--- src/rtl/axis_pkg.sv ---
// Shared types and constants for the AXIS packet arbiter slice.
package axis_pkg;
  // Arbiter states: idle, or locked to one source until its tlast beat
  typedef enum logic [1:0] {
    IDLE  = 2'd0,
    LOCK0 = 2'd1,
    LOCK1 = 2'd2
  } arb_state_t;

  localparam int         NUM_SRC   = 2;
  localparam int         DEST_W    = 2;
  localparam logic [7:0] TID_VALUE = 8'd0;
endpackage

--- src/rtl/axis_packet_arbiter_if.sv ---
// AXI4-Stream bundle; the slave view carries only what the arbiter consumes.
interface axis_packet_arbiter_if
  import axis_pkg::*;
#(
  parameter int DATA_W = 32
);
  logic                tvalid;
  logic                tready;
  logic [DATA_W-1:0]   tdata;
  logic                tlast;
  logic [DEST_W-1:0]   tdest;
  logic [DATA_W/8-1:0] tkeep;
  logic [DATA_W/8-1:0] tstrb;
  logic [7:0]          tid;

  modport master (output tvalid, tdata, tlast, tdest, tkeep, tstrb, tid, input tready);
  modport slave  (input tvalid, tdata, tlast, output tready);
endinterface

--- src/rtl/axis_reg_slice.sv ---
// Single-stage forward register slice; holds its beat while downstream stalls.
module axis_reg_slice
  import axis_pkg::*;
#(
  parameter int DATA_W = 32
) (
  input  logic              aclk,
  input  logic              aresetn,
  input  logic              in_valid,
  input  logic [DATA_W-1:0] in_data,
  input  logic              in_last,
  input  logic [DEST_W-1:0] in_dest,
  output logic              in_ready,
  output logic              out_valid,
  output logic [DATA_W-1:0] out_data,
  output logic              out_last,
  output logic [DEST_W-1:0] out_dest,
  input  logic              out_ready
);
  // Slot is free when empty or being drained this cycle
  assign in_ready = ~out_valid | out_ready;

  // Load a new beat whenever the slot frees; payload only changes on a real beat
  always_ff @(posedge aclk) begin
    if (!aresetn) begin
      out_valid <= 1'b0;
      out_data  <= '0;
      out_last  <= 1'b0;
      out_dest  <= '0;
    end else if (in_ready) begin
      out_valid <= in_valid;
      if (in_valid) begin
        out_data <= in_data;
        out_last <= in_last;
        out_dest <= in_dest;
      end
    end
  end
endmodule

--- src/rtl/axis_packet_arbiter.sv ---
// Two-source packet-level round-robin AXIS arbiter with per-source packet counters.
module axis_packet_arbiter
  import axis_pkg::*;
#(
  parameter int DATA_W = 32,
  parameter int CNT_W  = 16
) (
  input  logic                  aclk,
  input  logic                  aresetn,
  input  logic [NUM_SRC-1:0]    src_en,
  axis_packet_arbiter_if.slave  s0_axis,
  axis_packet_arbiter_if.slave  s1_axis,
  axis_packet_arbiter_if.master m_axis,
  output logic [NUM_SRC-1:0]    grant,
  output logic [CNT_W-1:0]      pkt_cnt0,
  output logic [CNT_W-1:0]      pkt_cnt1
);
  arb_state_t state;
  logic       last_src;     // index of the most recently granted source
  logic       slice_ready;
  logic       hs0, hs1;
  logic [1:0] elig;
  logic       in_valid;
  logic [DATA_W-1:0] in_data;
  logic       in_last;
  logic [DEST_W-1:0] in_dest;
  logic       m_last_hs;

  assign elig[0] = s0_axis.tvalid & src_en[0];
  assign elig[1] = s1_axis.tvalid & src_en[1];

  // grant is one-hot, so it alone selects the source allowed to move data
  assign s0_axis.tready = aresetn & grant[0] & slice_ready;
  assign s1_axis.tready = aresetn & grant[1] & slice_ready;
  assign hs0 = s0_axis.tvalid & s0_axis.tready;
  assign hs1 = s1_axis.tvalid & s1_axis.tready;

  assign in_valid = hs0 | hs1;
  assign in_data  = grant[1] ? s1_axis.tdata : s0_axis.tdata;
  assign in_last  = grant[1] ? s1_axis.tlast : s0_axis.tlast;
  assign in_dest  = grant[1] ? DEST_W'(1) : DEST_W'(0);

  assign m_axis.tkeep = '1;
  assign m_axis.tstrb = '1;
  assign m_axis.tid   = TID_VALUE;

  axis_reg_slice #(.DATA_W(DATA_W)) u_slice (
    .aclk      (aclk),
    .aresetn   (aresetn),
    .in_valid  (in_valid),
    .in_data   (in_data),
    .in_last   (in_last),
    .in_dest   (in_dest),
    .in_ready  (slice_ready),
    .out_valid (m_axis.tvalid),
    .out_data  (m_axis.tdata),
    .out_last  (m_axis.tlast),
    .out_dest  (m_axis.tdest),
    .out_ready (m_axis.tready)
  );

  // Arbitrate in IDLE, hold the lock until the owner's tlast beat is accepted;
  // src_en is only consulted at grant time so a packet in flight always completes
  always_ff @(posedge aclk) begin
    if (!aresetn) begin
      state    <= IDLE;
      grant    <= '0;
      last_src <= 1'b1;
    end else begin
      case (state)
        IDLE: begin
          if (elig[0] && (!elig[1] || last_src)) begin
            state    <= LOCK0;
            grant    <= 2'b01;
            last_src <= 1'b0;
          end else if (elig[1]) begin
            state    <= LOCK1;
            grant    <= 2'b10;
            last_src <= 1'b1;
          end
        end
        LOCK0: if (hs0 && s0_axis.tlast) begin
          state <= IDLE;
          grant <= '0;
        end
        LOCK1: if (hs1 && s1_axis.tlast) begin
          state <= IDLE;
          grant <= '0;
        end
        default: begin
          state <= IDLE;
          grant <= '0;
        end
      endcase
    end
  end

  assign m_last_hs = m_axis.tvalid & m_axis.tready & m_axis.tlast;

  // Count packets as they leave on the master side, wrapping naturally
  always_ff @(posedge aclk) begin
    if (!aresetn) begin
      pkt_cnt0 <= '0;
      pkt_cnt1 <= '0;
    end else if (m_last_hs) begin
      if (m_axis.tdest == DEST_W'(0)) pkt_cnt0 <= pkt_cnt0 + 1'b1;
      if (m_axis.tdest == DEST_W'(1)) pkt_cnt1 <= pkt_cnt1 + 1'b1;
    end
  end
endmodule
--- src/flat_wrapper.sv ---
// flat-port wrapper written by rule: the top's interface ports become plain ports
module axis_packet_arbiter_flat import axis_pkg::*;
#(
  parameter int DATA_W = 32,
  parameter int CNT_W  = 16
)
  (aclk, aresetn, src_en, grant, pkt_cnt0, pkt_cnt1, s0_axis_tvalid, s0_axis_tdata, s0_axis_tlast, s0_axis_tready, s1_axis_tvalid, s1_axis_tdata, s1_axis_tlast, s1_axis_tready, m_axis_tvalid, m_axis_tdata, m_axis_tlast, m_axis_tdest, m_axis_tkeep, m_axis_tstrb, m_axis_tid, m_axis_tready);
  axis_packet_arbiter_if #(.DATA_W(DATA_W)) s0_axis_i ();
  axis_packet_arbiter_if #(.DATA_W(DATA_W)) s1_axis_i ();
  axis_packet_arbiter_if #(.DATA_W(DATA_W)) m_axis_i ();
  input  logic aclk;
  input  logic aresetn;
  input  logic [NUM_SRC-1:0] src_en;
  output logic [NUM_SRC-1:0] grant;
  output logic [CNT_W-1:0] pkt_cnt0;
  output logic [CNT_W-1:0] pkt_cnt1;
  input wire logic [$bits(s0_axis_i.tvalid)-1:0] s0_axis_tvalid;
  input wire logic [$bits(s0_axis_i.tdata)-1:0] s0_axis_tdata;
  input wire logic [$bits(s0_axis_i.tlast)-1:0] s0_axis_tlast;
  output wire logic [$bits(s0_axis_i.tready)-1:0] s0_axis_tready;
  input wire logic [$bits(s1_axis_i.tvalid)-1:0] s1_axis_tvalid;
  input wire logic [$bits(s1_axis_i.tdata)-1:0] s1_axis_tdata;
  input wire logic [$bits(s1_axis_i.tlast)-1:0] s1_axis_tlast;
  output wire logic [$bits(s1_axis_i.tready)-1:0] s1_axis_tready;
  output wire logic [$bits(m_axis_i.tvalid)-1:0] m_axis_tvalid;
  output wire logic [$bits(m_axis_i.tdata)-1:0] m_axis_tdata;
  output wire logic [$bits(m_axis_i.tlast)-1:0] m_axis_tlast;
  output wire logic [$bits(m_axis_i.tdest)-1:0] m_axis_tdest;
  output wire logic [$bits(m_axis_i.tkeep)-1:0] m_axis_tkeep;
  output wire logic [$bits(m_axis_i.tstrb)-1:0] m_axis_tstrb;
  output wire logic [$bits(m_axis_i.tid)-1:0] m_axis_tid;
  input wire logic [$bits(m_axis_i.tready)-1:0] m_axis_tready;
  assign s0_axis_i.tvalid = s0_axis_tvalid;
  assign s0_axis_i.tdata = s0_axis_tdata;
  assign s0_axis_i.tlast = s0_axis_tlast;
  assign s0_axis_tready = s0_axis_i.tready;
  assign s1_axis_i.tvalid = s1_axis_tvalid;
  assign s1_axis_i.tdata = s1_axis_tdata;
  assign s1_axis_i.tlast = s1_axis_tlast;
  assign s1_axis_tready = s1_axis_i.tready;
  assign m_axis_tvalid = m_axis_i.tvalid;
  assign m_axis_tdata = m_axis_i.tdata;
  assign m_axis_tlast = m_axis_i.tlast;
  assign m_axis_tdest = m_axis_i.tdest;
  assign m_axis_tkeep = m_axis_i.tkeep;
  assign m_axis_tstrb = m_axis_i.tstrb;
  assign m_axis_tid = m_axis_i.tid;
  assign m_axis_i.tready = m_axis_tready;
  axis_packet_arbiter #(.DATA_W(DATA_W), .CNT_W(CNT_W)) u_core (.aclk(aclk), .aresetn(aresetn), .src_en(src_en), .s0_axis(s0_axis_i), .s1_axis(s1_axis_i), .m_axis(m_axis_i), .grant(grant), .pkt_cnt0(pkt_cnt0), .pkt_cnt1(pkt_cnt1));
endmodule
--- config.mk ---
export PLATFORM = asap7
export DESIGN_NAME = axis_packet_arbiter_flat
export DESIGN_NICKNAME = d
export VERILOG_FILES = /design/src/rtl/axis_pkg.sv /design/src/rtl/axis_packet_arbiter_if.sv /design/src/rtl/axis_reg_slice.sv /design/src/rtl/axis_packet_arbiter.sv /design/src/flat_wrapper.sv
export SDC_FILE = /design/constraint.sdc
export NUM_CORES = 1
export LEC_CHECK = 0
export BUFFER_PORTS_ARGS = -buffer_cell BUFx4_ASAP7_75t_R
export CAP_MARGIN = 0
export CORE_MARGIN = 0.75
export CORE_UTILIZATION = 47
export CORNER = WC
export CTS_BUF_LIST = BUFx16f_ASAP7_75t_R
export CTS_CLUSTER_SIZE = 30
export DETAILED_ROUTE_END_ITERATION = 8
export PLACE_DENSITY = 0.78
export SLEW_MARGIN = 30
export SYNTH_ARGS = -nofsm -noshare
export SYNTH_HDL_FRONTEND = slang
export SYNTH_HIERARCHICAL = 1
export SYNTH_MINIMUM_KEEP_SIZE = 0
export SYNTH_SLANG_ARGS = --single-unit
--- constraint.sdc ---
# times in ps, capacitances in fF
create_clock -name aclk -period 450 [get_ports aclk]
set_input_delay 45 -clock aclk [delete_from_list [all_inputs] [get_ports aclk]]
set_output_delay 45 -clock aclk [all_outputs]
set_load 3 [all_outputs]
==> results of run 1 <==
==> placed cells by master, fill, tap and decap left out, types with 4 or more instances in the layout <==
cell type	instances
AO21x1_ASAP7_75t_R	49
NAND2x1_ASAP7_75t_R	41
INVx2_ASAP7_75t_R	7
TIEHIx1_ASAP7_75t_R	8
OA211x2_ASAP7_75t_R	38
AND4x1_ASAP7_75t_R	5
DFFHQNx1_ASAP7_75t_R	70
AND2x2_ASAP7_75t_R	47
AND5x1_ASAP7_75t_R	11
BUFx4_ASAP7_75t_R	144
OAI21x1_ASAP7_75t_R	7
NOR2x1_ASAP7_75t_R	13
OR4x1_ASAP7_75t_R	10
INVx1_ASAP7_75t_R	83
BUFx16f_ASAP7_75t_R	10
TIELOx1_ASAP7_75t_R	9
BUFx3_ASAP7_75t_R	5
OR5x1_ASAP7_75t_R	4
OA21x2_ASAP7_75t_R	4
AND3x1_ASAP7_75t_R	15
OR3x1_ASAP7_75t_R	15
OR2x2_ASAP7_75t_R	4
BUFx2_ASAP7_75t_R	8
==> flip-flops by register name, indices dropped and copies added (netlist names) <==
register,cells
u_core/pkt_cnt0,16
u_core/u_slice/out_data,32
u_core/pkt_cnt1,16
u_core/last_src,1
u_core/u_slice/out_valid,1
u_core/state,2
u_core/u_slice/out_last,1
u_core/u_slice/out_dest,2
==> logic make-up after synthesis <==
logic type / after synthesis
compound gates: 107
xor+xnor: 3
buf+inv: 162
flops: 71
other cells: 2
simple gates: 173
==> report_power, final <==
part           internal (mW)  switching [mW]
sequential             0.158         0.00377
combinational         0.0429          0.0325
clock                  0.121          0.0635
total                  0.322          0.0998
==> worst max-delay path by stage <==
stage                                     startpoint                                  endpoint  slack [ps]  depth (start not counted)
6_report       u_core/u_slice/out_valid$_SDFFE_PN0P_   u_core/u_slice/out_data[0]$_SDFFE_PN0P_          20                          9
5_1_grt        u_core/u_slice/out_valid$_SDFFE_PN0P_   u_core/u_slice/out_data[1]$_SDFFE_PN0P_           2                          9
4_1_cts        u_core/u_slice/out_valid$_SDFFE_PN0P_  u_core/u_slice/out_data[25]$_SDFFE_PN0P_          10                          8
3_5_place_dp   u_core/u_slice/out_valid$_SDFFE_PN0P_  u_core/u_slice/out_data[23]$_SDFFE_PN0P_           9                          8
3_3_place_gp   u_core/u_slice/out_valid$_SDFFE_PN0P_  u_core/u_slice/out_data[25]$_SDFFE_PN0P_          21                          8
2_1_floorplan  u_core/u_slice/out_valid$_SDFFE_PN0P_  u_core/u_slice/out_data[10]$_SDFFE_PN0P_          -9                         10
==> final cells by class <==
type | count | area (um2)
inverters | 84 | 3.703
clock inverters | 6 | 0.3353
flip-flops and latches | 71 | 20.72
tie cells | 17 | 0.7436
well taps | 84 | 2.449
clock buffers | 10 | 3.208
repair buffers | 163 | 16.80
multi-input cells | 283 | 28.26
fillers | 699 | 53.00
==> cell usage after synthesis (2+ instances only) <==
cell type / number / area [um2]
AND2x2_ASAP7_75t_R: 47 / 4.112
AND3x1_ASAP7_75t_R: 15 / 1.312
AND4x1_ASAP7_75t_R: 5 / 0.5103
AND5x1_ASAP7_75t_R: 11 / 1.283
AO21x1_ASAP7_75t_R: 49 / 4.287
AO31x2_ASAP7_75t_R: 3 / 0.6998
BUFx2_ASAP7_75t_R: 36 / 2.624
BUFx3_ASAP7_75t_R: 6 / 0.5249
BUFx6f_ASAP7_75t_R: 35 / 5.103
DFFHQNx1_ASAP7_75t_R: 71 / 20.70
INVx1_ASAP7_75t_R: 84 / 3.674
NAND2x1_ASAP7_75t_R: 41 / 3.587
NOR2x1_ASAP7_75t_R: 13 / 1.137
NOR3x1_ASAP7_75t_R: 2 / 0.3208
OA211x2_ASAP7_75t_R: 38 / 4.432
OA21x2_ASAP7_75t_R: 4 / 0.4082
OAI21x1_ASAP7_75t_R: 7 / 0.8165
OR2x2_ASAP7_75t_R: 4 / 0.3499
OR3x1_ASAP7_75t_R: 15 / 1.312
OR4x1_ASAP7_75t_R: 10 / 1.021
OR4x2_ASAP7_75t_R: 3 / 0.3499
OR5x1_ASAP7_75t_R: 4 / 0.4666
XNOR2x2_ASAP7_75t_R: 3 / 0.4811
==> layer usage <==
layer  GRT usage [%]  part of all wire [%]  vias up
M1                 -                     -     1870
M2             18.06                    38     2296
M3             17.43                    44      320
M4             5.225                    12       77
M5             3.341                   4.9        0
M6                 0                     0        0
M7                 0                     0        -
==> critical path, delay by kind of cell (launching register included) <==
family          cells  cell delay (ps)
compound gates      3              138
simple gates        4              109
flops               1               88
buf+inv             2               76
==> timing repair <==
item	CTS	global route
gates resized for setup	0	4
hold buffers	0	0
endpoints found under the setup margin	0	20
setup buffers	0	1
==> results.py, run 1 <==
metrics = {
    "run_status": {
        "status": "finished, final reports clean",
    },
    "clock_tree": {
        "insertion_delay_ps": 64,
        "cts_htree_levels": 3,
        "sink_count_of_the_clock_tree": 71,
        "ctsLongestPathBuffers": 2,
        "cts_root_cell": "BUFx16f_ASAP7_75t_R",
        "cts_tree": "built",
        "path_clk_slew_ps": 15,
        "cts_buffers": 9,
    },
    "global_routing": {
        "globalRoute.totalOverflow": 0,
        "first_global_vias": 4621,
        "grt_pass1_wl_mm": 1.944,
        "grt_usage_pct": 8.955,
        "grt_max_degree": 38,
    },
    "setup_path": {
        "cp_cell_sequence": "NOR2x1, INVx2, NAND2x1, NOR2x1, AO21x1, OAI21x1, BUFx6f, NAND2x1, OA211x2",
        "timing.rr.start": "u_core/u_slice/out_valid$_SDFFE_PN0P_",
        "critPathKind": "flip-flop to flip-flop",
        "largest_fanout_on_the_critical_path": 22,
        "worst_setup_path_end_kind": "flip-flop",
        "reg2regPathDepth": 9,
        "critical-path-max-stage-delay_ps": 88,
        "reg2reg_to": "u_core/u_slice/out_data[0]$_SDFFE_PN0P_",
        "worst_ep_required_time_ps": 506,
        "nature_of_the_critical_path_startpoint": "flip-flop",
        "cp_data_arrival_time_ps": 486,
        "reg2reg_setup_slack_ps": 20,
        "crit_path_top_delay_cell": "DFFHQNx1_ASAP7_75t_R",
    },
    "logic_synthesis": {
        "synth_xor_xnor_area_share_pct": 0.7876,
        "syn_area_per_cell_um2": 0.1179,
        "asyncSetResetFlopFracSynth_pct": 0,
        "yosys.area_share.adder_pct": 0,
        "synth.yosys.seq_area_share_pct": 33.89,
        "simple_logic_cell_fraction_of_the_synthesized_area_pct": 26.47,
        "unique_cell_type_count_in_the_yosys_netlist": 35,
        "syn_inst": 518,
        "synth.cell_area_um2": 61.09,
        "yosys_warnings": 34,
        "synth-main-ff-cell": "DFFHQNx1_ASAP7_75t_R",
        "synth_compound_area_share_pct": 19.00,
        "combinational_family_with_the_most_area_after_synthesis": "simple AND/OR/NAND/NOR gates",
        "ys_ff_latch": 71,
    },
    "sta": {
        "fin_setup_tns_ps": 0,
        "setup_ws_ps": 19.72,
        "fmax_mhz": 2324,
        "setup_viol": 0,
        "fin_worst_hold_slack_ps": 27.74,
        "slew_headroom_pct": 65.18,
        "min_period_over_period_pct": 95.62,
        "final_hold_viol_count": 0,
        "clock_skew_ps": 4.539,
        "fin_crit_ps": 430.3,
        "rsz0062_at_grt": "false",
        "tightestPinTransition_ps": 111.4,
        "report.final.slew_viol_count": 0,
    },
    "hold_path": {
        "worst_hold_path_type": "input pin to flip-flop",
        "timing.hold.worst.start": "s0_axis_tlast",
        "worst_hold_path.endpoint": "u_core/state[0]$_SDFFE_PN0P_",
        "hold_depth": 3,
    },
    "routing": {
        "m3_length_um": 538,
        "routed-via-count": 4563,
        "m4_wirelength_um": 148,
        "routedWlPerCell_um": 1.685,
        "detail_route.iter0.violations": 91,
        "number_of_search_and_repair_iterations_in_the_first_detailed_routing_pass": 3,
        "ant_nets": 0,
        "routed_wl_mm": 1.210,
        "drt-vias-per-instance": 6.355,
        "detail_route.wirelength.m2_um": 464,
        "detail_route.drc_violations": 0,
    },
    "floorplanning": {
        "start_util_pct": 47.28,
        "dieArea_um2": 166.4,
        "core_um2": 129.2,
        "design.portCount": 161,
        "die_y_um": 12.90,
        "dieWidth_um": 12.90,
        "std_cell_rows": 42,
    },
    "layout": {
        "fin_util_pct": 58.98,
        "finalNetCount": 702,
        "layout-drive-gt1-share_pct": 45.27,
        "n_antenna_cell": 0,
        "area_growth_pct": 24.75,
        "instances_no_fill": 718,
        "finish.instance_area_um2": 76.21,
    },
    "placement": {
        "post-dp-hpwl_um": 944.8,
        "buffer_ports.inserted": 144,
        "gp_routability_congestion": 0.5900,
        "placedCellCount": 701,
        "placed_area_um2": 72.54,
        "place_ws_ps": 9.216,
    },
    "power_and_ir_drop": {
        "leakage_nw": 1167,
        "report.power.total_uw": 422.6,
        "vdd_drop_max_mv": 2.662,
        "power_dens_cells_nw_per_um2": 5546,
    },
    "job": {
        "max_cap_violations": 0,
    },
}
Note: power is estimated with default switching activity, not from simulation.
==> inputs of run 2 (changes only) <==
==> constraint.sdc (replaced) <==
# times in ps, capacitances in fF
create_clock -name aclk -period 450 [get_ports aclk]
set_input_delay 90 -clock aclk [delete_from_list [all_inputs] [get_ports aclk]]
set_output_delay 90 -clock aclk [all_outputs]
set_load 0.5 [all_outputs]
==> run 2 against run 1 <==
  * Core utilization fell by 0.16 points
  * Clock skew fell by 0.42 ps
  * Via count is 1.3% higher
  * Largest cell class unchanged
==> results.py, run 2 (same netlist as run 1, synthesis figures left out) <==
metrics = {
    "clock_tree": {
        "cts_htree_levels": 3,
        "ctsLongestPathBuffers": 2,
        "cts_hold_buffers": 0,
        "post-cts-setup-buffers": 0,
        "cts_root_cell": "BUFx16f_ASAP7_75t_R",
        "cts.repair.resized": 0,
        "sink_count_of_the_clock_tree": 71,
        "cts_buffers": 9,
        "path_clk_slew_ps": 16,
        "cts_tree": "built",
        "insertion_delay_ps": 65,
    },
    "sta": {
        "final_hold_viol_count": 0,
        "setup_viol": 0,
        "fin_worst_hold_slack_ps": 71.27,
        "fmax_mhz": 2337,
        "tightestPinTransition_ps": 155.7,
        "slew_headroom_pct": 51.34,
        "min_period_over_period_pct": 95.11,
        "clock_skew_ps": 4.121,
        "report.final.slew_viol_count": 0,
        "fin_crit_ps": 428.0,
        "rsz0062_at_grt": "false",
    },
    "floorplanning": {
        "dieArea_um2": 166.4,
        "die_y_um": 12.90,
        "start_util_pct": 47.28,
        "std_cell_rows": 42,
        "design.portCount": 161,
        "dieWidth_um": 12.90,
        "core_um2": 129.2,
    },
    "setup_path": {
        "critPathKind": "flip-flop to flip-flop",
        "cp_data_arrival_time_ps": 471,
        "crit_path_top_delay_cell": "DFFHQNx1_ASAP7_75t_R",
        "nature_of_the_critical_path_startpoint": "flip-flop",
        "worst_ep_required_time_ps": 493,
        "cp_cell_sequence": "NOR2x1, INVx1, AND4x1, AO21x1, OAI21x1, BUFx6f, NAND2x1, OA211x2",
        "worst_setup_path_end_kind": "flip-flop",
        "critical-path-max-stage-delay_ps": 90,
        "worst_path_dominant_cell_family": "compound AO/OA/AOI/OAI gates",
        "cp_num_buf_inv": 2,
        "largest_fanout_on_the_critical_path": 20,
    },
    "global_routing": {
        "grt_pass1_wl_mm": 1.986,
        "global_route.usage.m4_pct": 5.177,
        "first_global_vias": 4606,
        "globalRoute.totalOverflow": 0,
        "m3_usage_grt_pct": 18.11,
        "grt_max_degree": 77,
        "global_route.usage.m2_pct": 18.52,
        "gr-max-usage-layer": "M2",
        "grt_usage_pct": 9.250,
    },
    "routing": {
        "drt-vias-per-instance": 6.391,
        "m3_length_um": 583,
        "number_of_search_and_repair_iterations_in_the_first_detailed_routing_pass": 2,
        "routed-via-count": 4621,
        "detail_route.wirelength.m2_um": 448,
        "ant_nets": 0,
        "detail_route.iter0.violations": 112,
        "routed_wl_mm": 1.227,
        "detail_route.drc_violations": 0,
        "routedWlPerCell_um": 1.697,
        "m4_wirelength_um": 134,
    },
    "layout": {
        "sequential_cell_area_um2": 20.72,
        "area_growth_pct": 24.42,
        "largest_register_ffs": 32,
        "commonest_non_fill_non_tap_cell_in_the_layout": "BUFx4_ASAP7_75t_R",
        "finish.instance_area_um2": 76.01,
        "n_antenna_cell": 0,
        "registers.top_by_ff_count": "u_core/u_slice/out_data",
        "fin_util_pct": 58.82,
        "finalNetCount": 707,
        "multi_input_comb_area_um2": 28.26,
        "layout_common_cells": "BUFx4_ASAP7_75t_R (144), INVx1_ASAP7_75t_R (84), DFFHQNx1_ASAP7_75t_R (70)",
        "reg_top3": "u_core/u_slice/out_data: 32 flops, u_core/pkt_cnt0: 16 flops, u_core/pkt_cnt1: 16 flops",
        "final.fill_count": 697,
        "layout-drive-gt1-share_pct": 45.54,
    },
    "power_and_ir_drop": {
        "vdd_drop_max_mv": 2.364,
        "power_dens_cells_nw_per_um2": 5304,
        "leakage_nw": 1164,
    },
    "job": {
        "max_cap_violations": 0,
    },
    "placement": {
        "placed_area_um2": 72.73,
        "gp_routability_congestion": 0.5495,
        "buffer_ports.inserted": 144,
        "post-dp-hpwl_um": 940.5,
    },
    "run_status": {
        "status": "finished, final reports clean",
    },
    "hold_path": {
        "worst_hold_path_type": "input pin to flip-flop",
    },
}
==> run 2: cell types whose count changed in the layout (fill, tap and decap cells not counted), moves of 2 or more <==
cell                 delta
BUFx2_ASAP7_75t_R       +7
BUFx5_ASAP7_75t_R       +2
BUFx3_ASAP7_75t_R       -2
BUFx12f_ASAP7_75t_R     -2
==> run 2: tightest hold or removal path: stages <==
cell and delay, ps:
BUFx4_ASAP7_75t_R 28, NAND2x1_ASAP7_75t_R 12, AND4x1_ASAP7_75t_R 24
==> run 2: final timing paths <==
path / start / to / slack [ps] / cells past startpoint
hold reg to reg: u_core/pkt_cnt0[8]$_SDFFE_PN0P_ / u_core/pkt_cnt0[8]$_SDFFE_PN0P_ / 93 / 1
setup / recovery: u_core/u_slice/out_valid$_SDFFE_PN0P_ / u_core/u_slice/out_data[4]$_SDFFE_PN0P_ / 22 / 8
hold / removal: s0_axis_tlast / u_core/state[0]$_SDFFE_PN0P_ / 71 / 3
setup reg to reg: u_core/u_slice/out_valid$_SDFFE_PN0P_ / u_core/u_slice/out_data[4]$_SDFFE_PN0P_ / 22 / 8
==> run 2: layer usage <==
layer | up-vias | share of wire, %
M1 | 1880 | -
M7 | - | 0
M5 | 0 | 4.9
M4 | 83 | 11
M6 | 0 | 0
M2 | 2367 | 37
M3 | 291 | 48
==> run 2: final cells by class <==
cell class,count,share of cell area [%]
multi-input cells,283,37.18
inverters,84,4.853
well taps,84,3.223
clock inverters,7,0.5179
clock buffers,9,3.798
flip-flops and latches,71,27.26
tie cells,17,0.9783
repair buffers,168,22.19
==> run 2: metrics by stage <==
stage	TNS, ps	setup WS, ps	cells	total power, mW
after global placement	0	6.984	707	0.2333
after detailed placement	-1.584	-1.128	707	0.2341
after CTS	0	22.94	723	0.4051
after floorplan	0	6.320	533	0.2190
final	0	22.01	723	0.4031
after global routing	0	4.832	723	0.4138
==> run 2: power breakdown <==
part / switching [mW] / internal, mW / total (mW)
Combinational: 0.0252 / 0.0426 / 0.0687
Clock: 0.0628 / 0.110 / 0.173
Sequential: 0.00390 / 0.158 / 0.162
Total: 0.0918 / 0.310 / 0.403
==> inputs of run 3 (changes only) <==
--- a/config.mk
+++ b/config.mk
@@ -13,6 +13,7 @@
 export CTS_BUF_LIST = BUFx16f_ASAP7_75t_R
 export CTS_CLUSTER_SIZE = 30
 export DETAILED_ROUTE_END_ITERATION = 8
+export MAX_ROUTING_LAYER = M5
 export PLACE_DENSITY = 0.78
 export SLEW_MARGIN = 30
 export SYNTH_ARGS = -nofsm -noshare
==> run 3 against run 2 <==
  * Clock-buffer cell count did not move
  * Cell count did not move
  * Core utilization barely moved
  * Flip-flop and latch count did not move
==> results.py, run 3 (same netlist as run 1, synthesis figures left out) <==
metrics = {
    "run_status": {
        "status": "finished, final reports clean",
    },
    "global_routing": {
        "grt_usage_pct": 11.79,
        "grt_max_degree": 77,
        "first_global_vias": 4613,
        "globalRoute.totalOverflow": 0,
        "grt_pass1_wl_mm": 1.975,
    },
    "sta": {
        "fin_worst_hold_slack_ps": 71.61,
        "slew_headroom_pct": 52.27,
        "setup_viol": 0,
        "report.final.slew_viol_count": 0,
        "rsz0062_at_grt": "false",
        "fin_crit_ps": 424.0,
        "min_period_over_period_pct": 94.22,
        "fin_setup_tns_ps": 0,
        "final_hold_viol_count": 0,
        "clock_skew_ps": 3.807,
        "setup_ws_ps": 26.01,
        "tightestPinTransition_ps": 152.7,
        "fmax_mhz": 2359,
    },
    "placement": {
        "buffer_ports.inserted": 144,
        "gp_routability_congestion": 0.5918,
        "post-dp-hpwl_um": 934.5,
        "place_ws_ps": 1.812,
    },
    "setup_path": {
        "reg2reg_setup_slack_ps": 26,
        "worst_setup_path_startpoint": "u_core/u_slice/out_valid$_SDFFE_PN0P_",
        "worst_setup_path_end_kind": "flip-flop",
        "cp_data_arrival_time_ps": 467,
        "largest_fanout_on_the_critical_path": 20,
        "timing.rr.start": "u_core/u_slice/out_valid$_SDFFE_PN0P_",
        "nature_of_the_critical_path_startpoint": "flip-flop",
        "reg2regPathDepth": 8,
        "worst_ep_required_time_ps": 493,
        "critPathKind": "flip-flop to flip-flop",
        "crit_end": "u_core/u_slice/out_data[0]$_SDFFE_PN0P_",
        "reg2reg_to": "u_core/u_slice/out_data[0]$_SDFFE_PN0P_",
    },
    "clock_tree": {
        "cts_htree_levels": 3,
        "cts.repair.resized": 0,
        "cts_tree": "built",
        "cts_root_cell": "BUFx16f_ASAP7_75t_R",
        "post-cts-setup-buffers": 0,
        "ctsLongestPathBuffers": 2,
        "insertion_delay_ps": 64,
        "path_clk_slew_ps": 15,
        "cts_hold_buffers": 0,
        "sink_count_of_the_clock_tree": 71,
        "cts_buffers": 9,
    },
    "routing": {
        "number_of_search_and_repair_iterations_in_the_first_detailed_routing_pass": 4,
        "ant_nets": 0,
        "detail_route.iter0.violations": 110,
        "routed-via-count": 4552,
        "drt-vias-per-instance": 6.296,
        "detail_route.drc_violations": 0,
        "routedWlPerCell_um": 1.674,
        "routed_wl_mm": 1.210,
    },
    "floorplanning": {
        "dieArea_um2": 166.4,
        "die_y_um": 12.90,
        "core_um2": 129.2,
        "std_cell_rows": 42,
        "dieWidth_um": 12.90,
        "design.portCount": 161,
        "start_util_pct": 47.28,
    },
    "layout": {
        "n_antenna_cell": 0,
        "layout-drive-gt1-share_pct": 45.07,
        "finalNetCount": 707,
        "registers.top_by_ff_count": "u_core/u_slice/out_data",
        "area_growth_pct": 24.34,
        "commonest_non_fill_non_tap_cell_in_the_layout": "BUFx4_ASAP7_75t_R",
        "layout_common_cells": "BUFx4_ASAP7_75t_R (144), INVx1_ASAP7_75t_R (87), DFFHQNx1_ASAP7_75t_R (70)",
        "largest_register_ffs": 32,
        "reg_top3": "u_core/u_slice/out_data: 32 flops, u_core/pkt_cnt0: 16 flops, u_core/pkt_cnt1: 16 flops",
    },
    "job": {
        "max_cap_violations": 0,
    },
    "power_and_ir_drop": {
        "vdd_drop_max_mv": 1.821,
        "power_dens_cells_nw_per_um2": 5269,
        "leakage_nw": 1162,
    },
    "hold_path": {
        "worst_hold_path_type": "input pin to flip-flop",
    },
}
-- run 3: layout make-up --
| type | instances | area, um2 |
|---|---|---|
| inverters | 84 | 3.689 |
| flip-flops and latches | 71 | 20.72 |
| tie cells | 17 | 0.7436 |
| fillers | 713 | 53.25 |
| clock inverters | 7 | 0.3499 |
| multi-input cells | 283 | 28.26 |
| clock buffers | 9 | 2.887 |
| repair buffers | 168 | 16.87 |
| well taps | 84 | 2.449 |
-- run 3: metrics by stage --
| step | util, % | total power [mW] | instances | area (um2) |
|---|---|---|---|---|
| after global placement | 56.29 | 0.2333 | 707 | 72.73 |
| after floorplan | - | 0.2190 | 533 | 61.75 |
| final | 58.79 | 0.4003 | 723 | 75.96 |
| after CTS | 58.79 | 0.4019 | 723 | 75.96 |
| after global routing | 58.79 | 0.4111 | 723 | 75.96 |
| after detailed placement | 56.29 | 0.2341 | 707 | 72.73 |
-- run 3: layer usage --
layer	vias to the layer above	GRT usage, %	wire [um]
M5	0	3.953	68
M1	1880	-	-
M7	-	-	0
M3	294	17.28	557
M2	2294	19.03	463
M6	0	-	0
M4	84	4.306	121
-- run 3: worst min path at each step --
stage | cells after the start | slack, ps | start | endpoint
final | 3 | 72 | s0_axis_tlast | u_core/state[0]$_SDFFE_PN0P_
after CTS | 3 | 70 | s0_axis_tlast | u_core/state[0]$_SDFFE_PN0P_
after detailed placement | 1 | 93 | u_core/pkt_cnt0[8]$_SDFFE_PN0P_ | u_core/pkt_cnt0[8]$_SDFFE_PN0P_
after global routing | 3 | 71 | s0_axis_tlast | u_core/state[0]$_SDFFE_PN0P_
after floorplan | 1 | 86 | u_core/pkt_cnt1[14]$_SDFFE_PN0P_ | u_core/pkt_cnt1[14]$_SDFFE_PN0P_
after global placement | 1 | 90 | u_core/pkt_cnt1[14]$_SDFFE_PN0P_ | u_core/pkt_cnt1[14]$_SDFFE_PN0P_
-- run 3: critical path: stages (launching register included) --
cell and delay (ps):
DFFHQNx1_ASAP7_75t_R 89, NOR2x1_ASAP7_75t_R 31, INVx1_ASAP7_75t_R 24, AND4x1_ASAP7_75t_R 52, AO21x1_ASAP7_75t_R 38, OAI21x1_ASAP7_75t_R 47
BUFx6f_ASAP7_75t_R 55, NAND2x1_ASAP7_75t_R 21, OA211x2_ASAP7_75t_R 41
-- run 3: power breakdown --
part | switching (mW) | internal, mW | total (mW)
sequential | 0.00392 | 0.158 | 0.162
clock | 0.0602 | 0.109 | 0.170
combinational | 0.0253 | 0.0426 | 0.0688
